`src/rtl/bch_chieny_search_par.sv`:
```
// Parallel Chien search: evaluates the error locator at P codeword positions per clock.
// Define BCH_CHIEN_DEG_CHECK_EN to also flag frames whose root count differs from the locator degree.

module bch_chieny_lane #(
  parameter int         M         = 7,
  parameter int         T         = 10,
  parameter int         LANE      = 0,
  parameter logic [M:0] PRIM_POLY = 'h89
) (
  input  logic [T:0][M-1:0] r,
  output logic              zero
);
  localparam int Q = (1 << M) - 1;

  function automatic logic [M-1:0] xtime(input logic [M-1:0] a);
    return {a[M-2:0], 1'b0} ^ (a[M-1] ? PRIM_POLY[M-1:0] : '0);
  endfunction

  // Constant multiply by alpha^e: e is elaboration-constant at every call site.
  function automatic logic [M-1:0] cmul(input logic [M-1:0] a, input int e);
    logic [M-1:0] x;
    x = a;
    for (int i = 0; i < e % Q; i++) x = xtime(x);
    return x;
  endfunction

  logic [M-1:0] sum;

  always_comb begin
    sum = '0;
    for (int l = 0; l <= T; l++) sum ^= cmul(r[l], l * LANE);
  end

  assign zero = (sum == '0);
endmodule

module bch_chieny_search_par #(
  parameter int         M         = 7,
  parameter int         N         = 127,
  parameter int         T         = 10,
  parameter int         P         = 4,
  parameter logic [M:0] PRIM_POLY = 'h89
) (
  input  logic                iclk,
  input  logic                ireset,
  input  logic                iclkena,
  input  logic                iloc_poly_val,
  input  logic [T:0][M-1:0]   iloc_poly,
  input  logic [M-1:0]        iloc_poly_deg,
  input  logic                iloc_decfail,
  output logic                obusy,
  output logic                osop,
  output logic                oval,
  output logic                oeop,
  output logic [P-1:0]        oerr,
  output logic                odone,
  output logic [M-1:0]        oerr_cnt,
  output logic                odecfail
);
  localparam int Q  = (1 << M) - 1;
  localparam int S  = Q - N;
  localparam int K  = (N + P - 1) / P;
  localparam int BW = (K > 1) ? $clog2(K) : 1;

  typedef enum logic [1:0] {IDLE, RUN, DONE} state_t;
  state_t state, state_nxt;

  function automatic logic [M-1:0] xtime(input logic [M-1:0] a);
    return {a[M-2:0], 1'b0} ^ (a[M-1] ? PRIM_POLY[M-1:0] : '0);
  endfunction

  function automatic logic [M-1:0] cmul(input logic [M-1:0] a, input int e);
    logic [M-1:0] x;
    x = a;
    for (int i = 0; i < e % Q; i++) x = xtime(x);
    return x;
  endfunction

  logic [T:0][M-1:0] r, r_init, r_step;
  logic [BW-1:0]     beat;
  logic              last, accept, dec_r, fail_nxt;
  logic [P-1:0]      zero, hit;
  logic [M+4:0]      cnt_sum;

  assign last   = (beat == BW'(K - 1));
  // odone cycle still counts as busy so the next accept lands no earlier than K+3
  assign obusy  = (state != IDLE) || odone;
  assign accept = (state == IDLE) && iloc_poly_val && !odone;

  // r_l starts at lambda_l*alpha^(l(1+S)) so lane p of beat k tests alpha^(kP+p+1+S)
  for (genvar l = 0; l <= T; l++) begin : g_coef
    assign r_init[l] = cmul(iloc_poly[l], l * (1 + S));
    assign r_step[l] = cmul(r[l], l * P);
  end

  for (genvar p = 0; p < P; p++) begin : g_lane
    localparam bit PAD = ((K - 1) * P + p) >= N;
    bch_chieny_lane #(.M(M), .T(T), .LANE(p), .PRIM_POLY(PRIM_POLY)) u_lane (
      .r    (r),
      .zero (zero[p])
    );
    assign hit[p] = zero[p] && !(PAD && last);
  end

  always_comb begin
    state_nxt = state;
    case (state)
      IDLE:    if (accept) state_nxt = RUN;
      RUN:     if (last) state_nxt = DONE;
      DONE:    state_nxt = IDLE;
      default: state_nxt = IDLE;
    endcase
  end

  assign cnt_sum = ((beat == '0) ? '0 : (M+5)'(oerr_cnt)) + (M+5)'($countones(hit));

`ifdef BCH_CHIEN_DEG_CHECK_EN
  logic [M-1:0] deg_r;
  always_ff @(posedge iclk) begin
    if (ireset)                deg_r <= '0;
    else if (iclkena && accept) deg_r <= iloc_poly_deg;
  end
  assign fail_nxt = dec_r || (oerr_cnt != deg_r);
`else
  logic deg_unused;
  assign deg_unused = ^iloc_poly_deg;
  assign fail_nxt   = dec_r;
`endif

  always_ff @(posedge iclk) begin
    if (ireset) begin
      state    <= IDLE;
      beat     <= '0;
      r        <= '0;
      dec_r    <= 1'b0;
      osop     <= 1'b0;
      oval     <= 1'b0;
      oeop     <= 1'b0;
      oerr     <= '0;
      odone    <= 1'b0;
      oerr_cnt <= '0;
      odecfail <= 1'b0;
    end else if (iclkena) begin
      state <= state_nxt;
      osop  <= (state == RUN) && (beat == '0);
      oval  <= (state == RUN);
      oeop  <= (state == RUN) && last;
      oerr  <= (state == RUN) ? hit : '0;
      odone <= (state == DONE);
      if (accept) begin
        r     <= r_init;
        beat  <= '0;
        dec_r <= iloc_decfail;
      end else if (state == RUN) begin
        r    <= r_step;
        beat <= beat + 1'b1;
      end
      // count restarts on beat 0, so the previous frame's total holds until osop
      if (state == RUN)
        oerr_cnt <= (cnt_sum > (M+5)'(Q)) ? M'(Q) : cnt_sum[M-1:0];
      if (state == DONE)
        odecfail <= fail_nxt;
    end
  end
endmodule
```
`config.mk`:
```
export PLATFORM = ihp-sg13g2
export DESIGN_NAME = bch_chieny_search_par
export DESIGN_NICKNAME = d
export VERILOG_FILES = /design/src/rtl/bch_chieny_search_par.sv
export SDC_FILE = /design/constraint.sdc
export NUM_CORES = 1
export LEC_CHECK = 0
export BUFFER_PORTS_ARGS = -buffer_cell sg13g2_buf_4
export CAP_MARGIN = 20
export CORE_MARGIN = 24
export CORE_UTILIZATION = 63
export CTS_BUF_LIST = sg13g2_buf_2 sg13g2_buf_4 sg13g2_buf_8
export DETAILED_ROUTE_END_ITERATION = 16
export GPL_ROUTABILITY_DRIVEN = 1
export PLACE_DENSITY_LB_ADDON = 0.3
export SLEW_MARGIN = 20
export SYNTH_ARGS = -nofsm -noshare
export SYNTH_HDL_FRONTEND = slang
export SYNTH_SLANG_ARGS = --single-unit
```
`constraint.sdc`:
```
create_clock -name iclk -period 2.6 [get_ports iclk]
set_input_delay 0.13 -clock iclk [delete_from_list [all_inputs] [get_ports iclk]]
set_output_delay 0.13 -clock iclk [all_outputs]
set_load 0.1 [all_outputs]
```
==> impl_results.md, run 1 <==
* CP startpoint: r[54]
* Post-synthesis cell area at 0.01763 mm2
* Worst Hold Launch: iloc_poly[1]
* Critical Path Most Common Cell: xnor2_1
* Gate power share at 0.516
* Net switching power at around 0.0024 W
* CTS sink cnt at 101
* Reg2Reg Depth at 17
* DR top layer: Metal5
* Failing checks: fanout limit, setup timing
* Worst VDD drop at 4.988 mV
* Largest stage delay, worst path at about 0.27 ns
* Row cnt at 43
* Final min period at around 2.7 ns
* Outcome: finished with violations
* H-tree depth at 4
* Reg-to-Reg Start: r[54]
* Total Routed Length at 46500 um
* Die Span Y at approximately 220 um
* Synth-to-layout area growth at 20.19%
* Drt pass-1 iters at 5
* Via count at 9835
* Clock root buffer: buf_8
* First-pass GRT wire length at a little over 60000 um
* CORE AREA at 0.02715 mm2
* CTS clk-pin slew, worst paths at 0.04 ns
* Period utilization at 1.036
* Final slew viol count at 0
* Unrepaired setup endpoints after global routing: true
* CP max FO at 4
* LEAKAGE at 518.0 nW
* GPL Wtd Cong at 0.5523
* P_int at 0.004345 W
* Initial Util at 0.6492
* Final setup violation count at 8
* Fraction of layout cells with a size suffix above 1 at 0.1205
* Vias in the first global route at 8728
* Worst path required time at 2.72 ns
* Critical path cell sequence: xnor2_1 -> buf_1 -> xnor2_1 -> buf_1 -> xnor2_1 -> xnor2_1 -> nand4_1 -> nor4_2 -> buf_2 -> xnor2_1 -> xor2_1 -> a21oi_1 -> a22oi_1 -> buf_1 -> nor2_2 -> a22oi_1 -> nor2_1
* Worst EP arrival at 2.81 ns
* Post-synthesis register bit count at 101
* FILL cells at 1107
* Ports at 106
* Sequential share of power at 0.348
* GRT Util Overall at 0.1186
* Hold Crit Class: in2reg
* Clk buf depth at 2
* Reg-to-reg endpoint: oerr_cnt[6]
* Worst-margin pin slew at 0.5019 ns
* Die Wd at 215.3 um
* Initial DRC Count at a little over 800
* Fmax achieved at ~0.37 GHz
* FF-to-FF setup slack at -0.09 ns
* Startpoint type of the worst setup path: flip-flop
* Post-route setup slack at -0.09305 ns
* Final Hold Fails at 0
* Seq/Total Area, Yosys at 0.2807
* CTS tree: done
* Pwr dens at ~320 mW/mm2
* DR WL Metal4 at 5255 um
* Switch share at 0.3592
* Metal2 wire length at approximately 22000 um
* Final hold slack at 0.06535 ns
* Cts bufs inserted at 17
* CP Class: reg2reg
* Syn_area_per_cell at 14.93 um2
* Relative slew slack at 0.7998
* Post-Syn Instances at 1181
* Avg WL per Cell at about 30 um
* Clock Power Share at 0.136
* Distinct cells, synth at 35
* Critical path's slowest cell: dfrbpq_1
* I/O Buffers at 98
* Max-fanout violation count at 1
* Placed cells at about 1400
* Worst-skew pair later-pin latency at 0.24 ns
* DR vias/cell at 6.304
* Remaining DRCs at 0
* N_diodes at 0
* Fin Clk Skew at a little over 0.007 ns
* Initial antenna violation count at 0
* Max Cap Viol at 0
* Worst Setup EP: oerr_cnt[6]
* Post-Layout Cell Count at 1560
* Overflow after GRT at 0
* YS warnings at 1
* Final #Nets at 1640
* Final HPWL DP at 34140 um
* Metal3 Wirelength at 19340 um
* Largest net degree at the start of global routing at 17
* Crit path capture type: flip-flop
* Tap Cells at 0
* Die area at 0.04634 mm2
* Detail Route Antenna Nets at 0
-- cells in the final DEF (no fill, tap or decap), types with 4 or more instances in the layout --
| cell type | n |
|---|---|
| xnor2_1 | 411 |
| nor3_1 | 32 |
| a22oi_1 | 15 |
| a221oi_1 | 57 |
| and2_1 | 9 |
| nand3_1 | 13 |
| dfrbpq_2 | 24 |
| a21oi_1 | 69 |
| nand4_1 | 7 |
| dfrbpq_1 | 77 |
| o21ai_1 | 27 |
| buf_4 | 100 |
| nor2_1 | 133 |
| nor2_2 | 4 |
| inv_1 | 23 |
| and3_1 | 4 |
| nand2_1 | 48 |
| xor2_1 | 83 |
| nand2b_1 | 6 |
| buf_8 | 18 |
| tiehi | 101 |
| buf_2 | 38 |
| a21o_1 | 5 |
| buf_1 | 235 |
-- Yosys cell counts, drive strengths merged --
cell	instances	area, um2
xnor2	411	5966
nor2	137	1002
buf	123	1216
dfrbpq	101	4948
xor2	83	1205
a21oi	70	640.5
a221oi	57	827.4
nand2	48	348.4
nor3	33	306.6
o21ai	27	244.9
a22oi	15	162.7
nand3	13	117.9
inv	12	65.32
and2	9	81.65
nand4	7	76.20
nand2b	6	54.43
a21o	5	63.50
and3	4	50.80
nor4	4	54.43
mux2	3	54.43
nand3b	3	38.10
nor2b	3	27.22
or2	3	27.22
and4	1	14.52
or3	1	12.70
or4	1	14.52
tiehi	1	7.258
-- critical path, delay by kind of cell (launching register included) --
kind                      cells  cell delay [ns]
and+or+nand+nor               4             0.46
DFF                           1             0.27
buffers and inverters         4             0.56
AOI/OAI and AO/OA             3             0.33
xor gates and xnor gates      6             0.92
-- what timing repair did --
action,in CTS,in global routing
gates resized for setup,0,44
hold endpoints to repair,0,0
gates cloned,0,0
hold buffers,0,0
setup buffers,8,95
endpoints found under the setup margin,7,7
pin swaps,5,68
-- cell type report --
class                   instances  area (um2)  share of cell area
multi-input cells             944       11410              0.5385
flip-flops and latches        101        4991              0.2356
repair buffers                374        3525              0.1664
tie cells                     101       733.0             0.03460
clock buffers                  17       401.0             0.01893
inverters                      12       65.32            0.003083
clock inverters                11       59.88            0.002826
-- registers in the layout, indices dropped and copies added (netlist names) --
register,count
odecfail,1
oerr_cnt,7
oeop,1
beat,5
oerr,4
odone,1
oval,1
osop,1
state,2
r,77
dec_r,1
-- power groups by stage --
stage,logic [W],registers [W],clock network [W]
finish,0.00350,0.00236,0.000925
global placement,0.00298,0.00236,0
CTS,0.00313,0.00235,0.000926
global route,0.00369,0.00236,0.000985
floorplan,0.00245,0.00230,0
detailed placement,0.00309,0.00237,0
-- cells by family (layout without fill, tap and decap cells) --
logic type	count (synthesis)	in the layout	share of synthesized area
other cells	1	101	0.0004117
flops	101	101	0.2807
compound gates	174	174	0.1100
simple gates	273	273	0.1263
mux	3	3	0.003088
buf+inv	135	414	0.07267
xor+xnor	494	494	0.4068
-- per-layer routing --
metal   vias up  GRT usage
Metal5        -          0
Metal3      691     0.1878
Metal2     4535     0.2929
Metal4       29   0.005586
Metal1     4580          -
-- per-stage QoR --
step	util	TNS, ns	total power, W	setup slack [ns]	cell area, um2
floorplan	-	0	0.004750	0.3066	18350
global placement	0.7307	0	0.005345	0.1451	19840
detailed placement	0.7307	-0.01075	0.005452	-0.01060	19840
CTS	0.7501	0	0.006398	0.006743	20360
global route	0.7803	-1.385	0.007044	-0.2015	21180
finish	0.7803	-0.4276	0.006781	-0.09305	21180
-- worst min path at each step --
stage | to | slack (ns) | cells past startpoint
after global routing | r[1] | 0.04 | 3
after global placement | dec_r | 0.29 | 2
after detailed placement | dec_r | 0.30 | 2
after CTS | r[1] | 0.04 | 3
final | r[1] | 0.07 | 3
after floorplan | dec_r | 0.24 | 2
No activity file was read; power rests on OpenSTA's default activity.
==> run 2: changes to the inputs <==
CORE_UTILIZATION = 44   (was 63)
==> impl_results.md, run 2 (same netlist as run 1, synthesis figures left out) <==
* Final #Nets at between 1500 and 2000
* Net switching power at ~0.0022 W
* Pwr dens at 312.0 mW/mm2
* LEAKAGE at 1240 nW
* Commonest non-fill, non-tap cell in the layout: xnor2_1
* Largest stage delay, worst path at 0.22 ns
* CP startpoint: r[44]
* Relative slew slack at 0.8486
* GRT Max-Usage Layer: Metal2
* Metal2 wire length at 20780 um
* Crit path capture type: flip-flop
* Tap Cells at 0
* Fraction of layout cells with a size suffix above 1 at 0.1013
* Clock root buffer: buf_8
* Metal4 Use GR at 0.002319
* Critical path cell sequence: buf_1 -> xnor2_1 -> xnor2_1 -> xnor2_1 -> xnor2_1 -> xnor2_1 -> xnor2_1 -> mux2_1 -> nand3_1 -> buf_2 -> a22oi_1 -> or2_1 -> a22oi_1 -> nor2_2 -> o21ai_1 -> nand3_1
* Avg WL per Cell at 27.06 um
* GRT Util Overall at 0.08842
* Final slew viol count at 0
* Largest net degree at the start of global routing at 17
* Worst-margin pin slew at 0.3796 ns
* Ports at 106
* Startpoint type of the worst setup path: flip-flop
* Failing checks: fanout limit
* Final Hold Fails at 0
* Largest regs: r x77, oerr_cnt x7, beat x5
* Drt pass-1 iters at 5
* Post-route cell area at 0.02083 mm2
* Critical path's slowest cell: mux2_1
* Clk buf depth at 2
* Initial antenna violation count at 0
* Row cnt at 52
* Overflow after GRT at 0
* Most frequent cells in the layout: xnor2_1, buf_1, nor2_1
* Die Wd at 248.2 um
* CP Class: reg2reg
* Worst path required time at roughly 2.7 ns
* Vias in the first global route at slightly below 9000
* N_diodes at 0
* Initial DRC Count at 485
* Unrepaired setup endpoints after global routing: true
* Clock Power Share at 0.140
* Metal2 GRT Util at 0.2137
* Final min period at about 2.5 ns
* Period utilization at 0.9455
* Hold Crit Class: in2reg
* Fmax achieved at about 0.41 GHz
* I/O Buffers at 98
* Metal3 Wirelength at between 15000 and 20000 um
* Setup TNS at 0 ns
* Sequential share of power at 0.359
* Via count at 8623
* Fin Clk Skew at 0.004395 ns
* Final HPWL DP at ~35000 um
* Initial Util at 0.4491
* CTS tree: done
* Total Routed Length at 41140 um
* Die Span Y at 248.2 um
* Die area at 0.06158 mm2
* Outcome: finished with violations
* Detail Route Antenna Nets at 0
* Cts bufs inserted at 17
* Worst VDD drop at 10.74 mV
* CP max FO at 6
* Switch share at 0.3421
* Max FFs per register at 77
* GPL Wtd Cong at ~0.56
* Reg-to-Reg Start: r[44]
* Hold-fix buffers, CTS at 0
* Critical Path Most Common Cell: xnor2_1
* P_int at 0.004275 W
* CORE AREA at 0.03925 mm2
* Max Cap Viol at 0
* Worst EP arrival at 2.57 ns
* Worst-skew pair later-pin latency at 0.24 ns
* Post-place instance area at 0.02005 mm2
* First-pass GRT wire length at 61880 um
* DR WL Metal4 at 1790 um
* FILL cells at 2353
* Reg with most FFs: r
* CTS sink cnt at 101
* Critical path buffer and inverter count at 2
* DR vias/cell at about 5.7
* Routing usage on Metal3 at 0.1448
* Top Family by Delay on Critical Path: XOR/XNOR gates
* Synth-to-layout area growth at 18.17%
* Worst Hold Launch: ireset
* Remaining DRCs at 0
* Final setup violation count at 0
* CTS clk-pin slew, worst paths at 0.03 ns
* H-tree depth at 4
* Gate power share at 0.501
* Max-fanout violation count at 1
-- run 2: metrics by stage --
stage               hold WS [ns]  setup slack, ns  utilization  std cells  total power, W
finish                   0.06381           0.1416       0.5307       1520        0.006499
global route             0.02780         -0.07622       0.5307       1520        0.006853
CTS                      0.03393          0.03432       0.5227       1486        0.006397
detailed placement        0.2966          0.04780       0.5109       1458        0.005469
global placement          0.2933          0.06485       0.5109       1458        0.005438
floorplan                 0.2358           0.3066            -       1281        0.004750
-- run 2: routing by layer --
metal,vias up,part of all wire
Metal5,-,0.0018
Metal4,4,0.044
Metal3,240,0.45
Metal2,3873,0.51
Metal1,4506,-
-- run 2: final timing paths --
kind | to | slack [ns] | cells past startpoint
worst min register to register | dec_r | 0.30 | 2
worst max-delay path | oerr_cnt[2] | 0.14 | 16
worst max register to register | oerr_cnt[2] | 0.14 | 16
worst min-delay path | oerr_cnt[5] | 0.06 | 2
-- run 2: timing repair --
action / 4_1_cts / 5_1_grt
endpoints found under the setup margin: 0 / 7
setup buffers: 0 / 34
resized for setup: 0 / 11
-- run 2: power groups by stage --
stage          Sequential, W  Clock (W)  Combinational, W
2_1_floorplan        0.00230          0           0.00245
3_3_place_gp         0.00235          0           0.00308
3_5_place_dp         0.00236          0           0.00311
4_1_cts              0.00233   0.000936           0.00313
5_1_grt              0.00234   0.000995           0.00351
6_report             0.00234   0.000911           0.00325
-- run 2: area by class of cell --
cell class	count	area, um2	area share
sequential	101	4961	0.2382
multi-input combinational	944	11410	0.5477
tie	101	733.0	0.03519
clock buffer	17	401.0	0.01925
inverter	12	65.32	0.003136
clock inverter	11	59.88	0.002875
timing repair buffer	334	3201	0.1537
==> run 3: changes to the inputs <==
PLACE_DENSITY = 0.58   (was default)
PLACE_DENSITY_LB_ADDON = default   (was 0.3)
SYNTH_HIERARCHICAL = 1   (was default)
==> impl_results.md, run 3 <==
* Vias in the first global route at a little over 9000
* Largest stage delay, worst path at 0.22 ns
* I/O Buffers at 98
* Commonest non-fill, non-tap cell in the layout: xnor2_1
* Hold Crit Class: in2reg
* Post-Syn Instances at 1170
* Relative slew slack at 0.8643
* Post-place instance area at 0.02094 mm2
* Worst VDD drop at 7.877 mV
* Row cnt at 52
* Critical Path Most Common Cell: buf_1
* CP max FO at 3
* Post-synthesis cell area at 0.01769 mm2
* DR vias/cell at 5.556
* Failing checks: fanout limit, setup timing
* Final Hold Fails at 0
* Critical path's slowest cell: dfrbpq_1
* Cts bufs inserted at 17
* Initial Util at 0.4496
* Max FFs per register at 77
* Final setup violation count at 5
* Most common cell in the netlist: xnor2_1
* Ranking of synthesized cells by area: xnor2_1, dfrbpq_1, xor2_1, nor2_1, a221oi_1
* Largest regs: r x77, oerr_cnt x7, beat x5
* Worst-skew pair later-pin latency at approximately 0.24 ns
* Avg WL per Cell at 27.64 um
* Startpoint type of the worst setup path: flip-flop
* Pwr dens at 290.4 mW/mm2
* Remaining DRCs at 0
* Clk buf depth at 2
* Overflow after GRT at 0
* Metal3 Wirelength at roughly 21000 um
* Critical path buffer and inverter count at 11
* Initial DRC Count at 519
* H-tree depth at 4
* Commonest cells post-synth: xnor2_1, nor2_1, dfrbpq_1
* YS warnings at 7
* Largest family of logic cells by synthesized area: XOR/XNOR gates
* Max Cap Viol at 0
* Die Span Y at around 250 um
* Fin Clk Skew at 0.004054 ns
* Fraction of layout cells with a size suffix above 1 at 0.1128
* Worst EP arrival at roughly 2.8 ns
* Initial antenna violation count at 0
* Outcome: finished with violations
* DR WL Metal4 at roughly 730 um
* Final slew viol count at 0
* Reg with most FFs: r
* Metal2 wire length at about 22000 um
* Post-synth top flop: dfrbpq_1
* Top-area cell type share of the netlist area at 0.3594
* Syn_area_per_cell at 15.12 um2
* N_diodes at 0
* Post-route setup slack at -0.06809 ns
* LEAKAGE at 1201 nW
* Max-fanout violation count at 1
* Period utilization at 1.026
* Post-synthesis xor/xnor area fraction at 0.4373
* Dpl ws at -0.1309 ns
* Total Routed Length at 43620 um
* CORE AREA at approximately 0.039 mm2
* Detail Route Antenna Nets at 0
* Area fraction in and, or, nand and nor cells after synthesis at 0.1263
* Crit path capture type: flip-flop
* Worst-margin pin slew at 0.3402 ns
* Final HPWL DP at around 37000 um
* Post-synthesis compound-gate area fraction at 0.1134
* Synth-to-layout area growth at 22.73%
* Fmax achieved at 0.3748 GHz
* Drt pass-1 iters at 4
* Hold-fix buffers, CTS at 0
* First-pass GRT wire length at 66290 um
* Largest net degree at the start of global routing at 17
* Die Wd at 248.5 um
* Top Family by Delay on Critical Path: XOR/XNOR gates
* FF-to-FF setup slack at -0.07 ns
* CTS sink cnt at 101
* CTS clk-pin slew, worst paths at 0.03 ns
* Ports at approximately 110
* Via count at 8767
* Post-synthesis register bit count at 101
* Most frequent cells in the layout: xnor2_1, buf_1, nor2_1
* Tap Cells at 0
* CTS tree: done
* Worst path required time at 2.72 ns
* Distinct cells, synth at 36
* Area leader, netlist: xnor2_1
* Core Util, Final at 0.5518
* Clock root buffer: buf_8
* CP Class: reg2reg
* Final #Nets at approximately 1700
* GRT Util Overall at 0.09479
* Final min period at around 2.7 ns
* Seq/Total Area, Yosys at 0.2797
* GPL Wtd Cong at roughly 0.52
* Unrepaired setup endpoints after global routing: true
* Critical path cell sequence: xor2_1 -> xnor2_1 -> xnor2_1 -> xnor2_1 -> xnor2_1 -> mux2_1 -> nor4_2 -> buf_2 -> o21ai_1 -> buf_1 -> buf_1 -> buf_1 -> buf_1 -> buf_1 -> buf_1 -> buf_1 -> buf_1 -> buf_1 -> buf_2 -> o21ai_1 -> nor2b_1
* Post-route cell area at 0.02171 mm2
* Die area at about 0.062 mm2
* Post-synthesis mux area share at 0.008205
==> run 3: kinds of logic after synthesis <==
kind of cell / count (synthesis)
xor+xnor: 533
other cells: 1
compound gates: 176
mux: 8
flops: 101
buf+inv: 76
simple gates: 275
==> run 3: power breakdown <==
group / internal [W] / total (W) / switching [W]
Clock: 0.000490 / 0.000911 / 0.000420
Sequential: 0.00224 / 0.00234 / 0.000101
Combinational: 0.00152 / 0.00305 / 0.00153
==> run 3: final timing paths <==
path | start | to | cells past startpoint
max reg2reg | r[22] | oerr[3] | 21
min reg2reg | dec_r | dec_r | 2
max | r[22] | oerr[3] | 21
min | ireset | osop | 2
==> run 3: layout make-up <==
class,instances,area [um2]
tie cells,101,733.0
clock inverters,11,59.88
multi-input cells,992,12150
inverters,13,70.76
fillers,2289,17630
repair buffers,343,3329
clock buffers,17,401.0
flip-flops and latches,101,4971
==> run 3: what timing repair did <==
item,CTS,global route
gates resized for setup,6,14
setup endpoints to repair,6,7
setup buffers,5,29
pin swaps,6,32
==> run 3: metal layers <==
layer   vias to the layer above  share of wire  GRT usage
Metal5                        -        0.00078          0
Metal2                     3971           0.51     0.2215
Metal4                        2          0.017          0
Metal3                      122           0.47     0.1632
Metal1                     4672              -          -
==> run 3: stage by stage <==
stage	setup TNS [ns]	power, W	hold slack (ns)	std cells
2_1_floorplan	0	0.004591	0.2358	1270
3_3_place_gp	-0.005141	0.005266	0.2950	1517
3_5_place_dp	-0.4984	0.005299	0.2980	1517
4_1_cts	0	0.006237	0.03134	1550
5_1_grt	-1.609	0.006665	0.02904	1578
6_report	-0.1778	0.006306	0.05087	1578
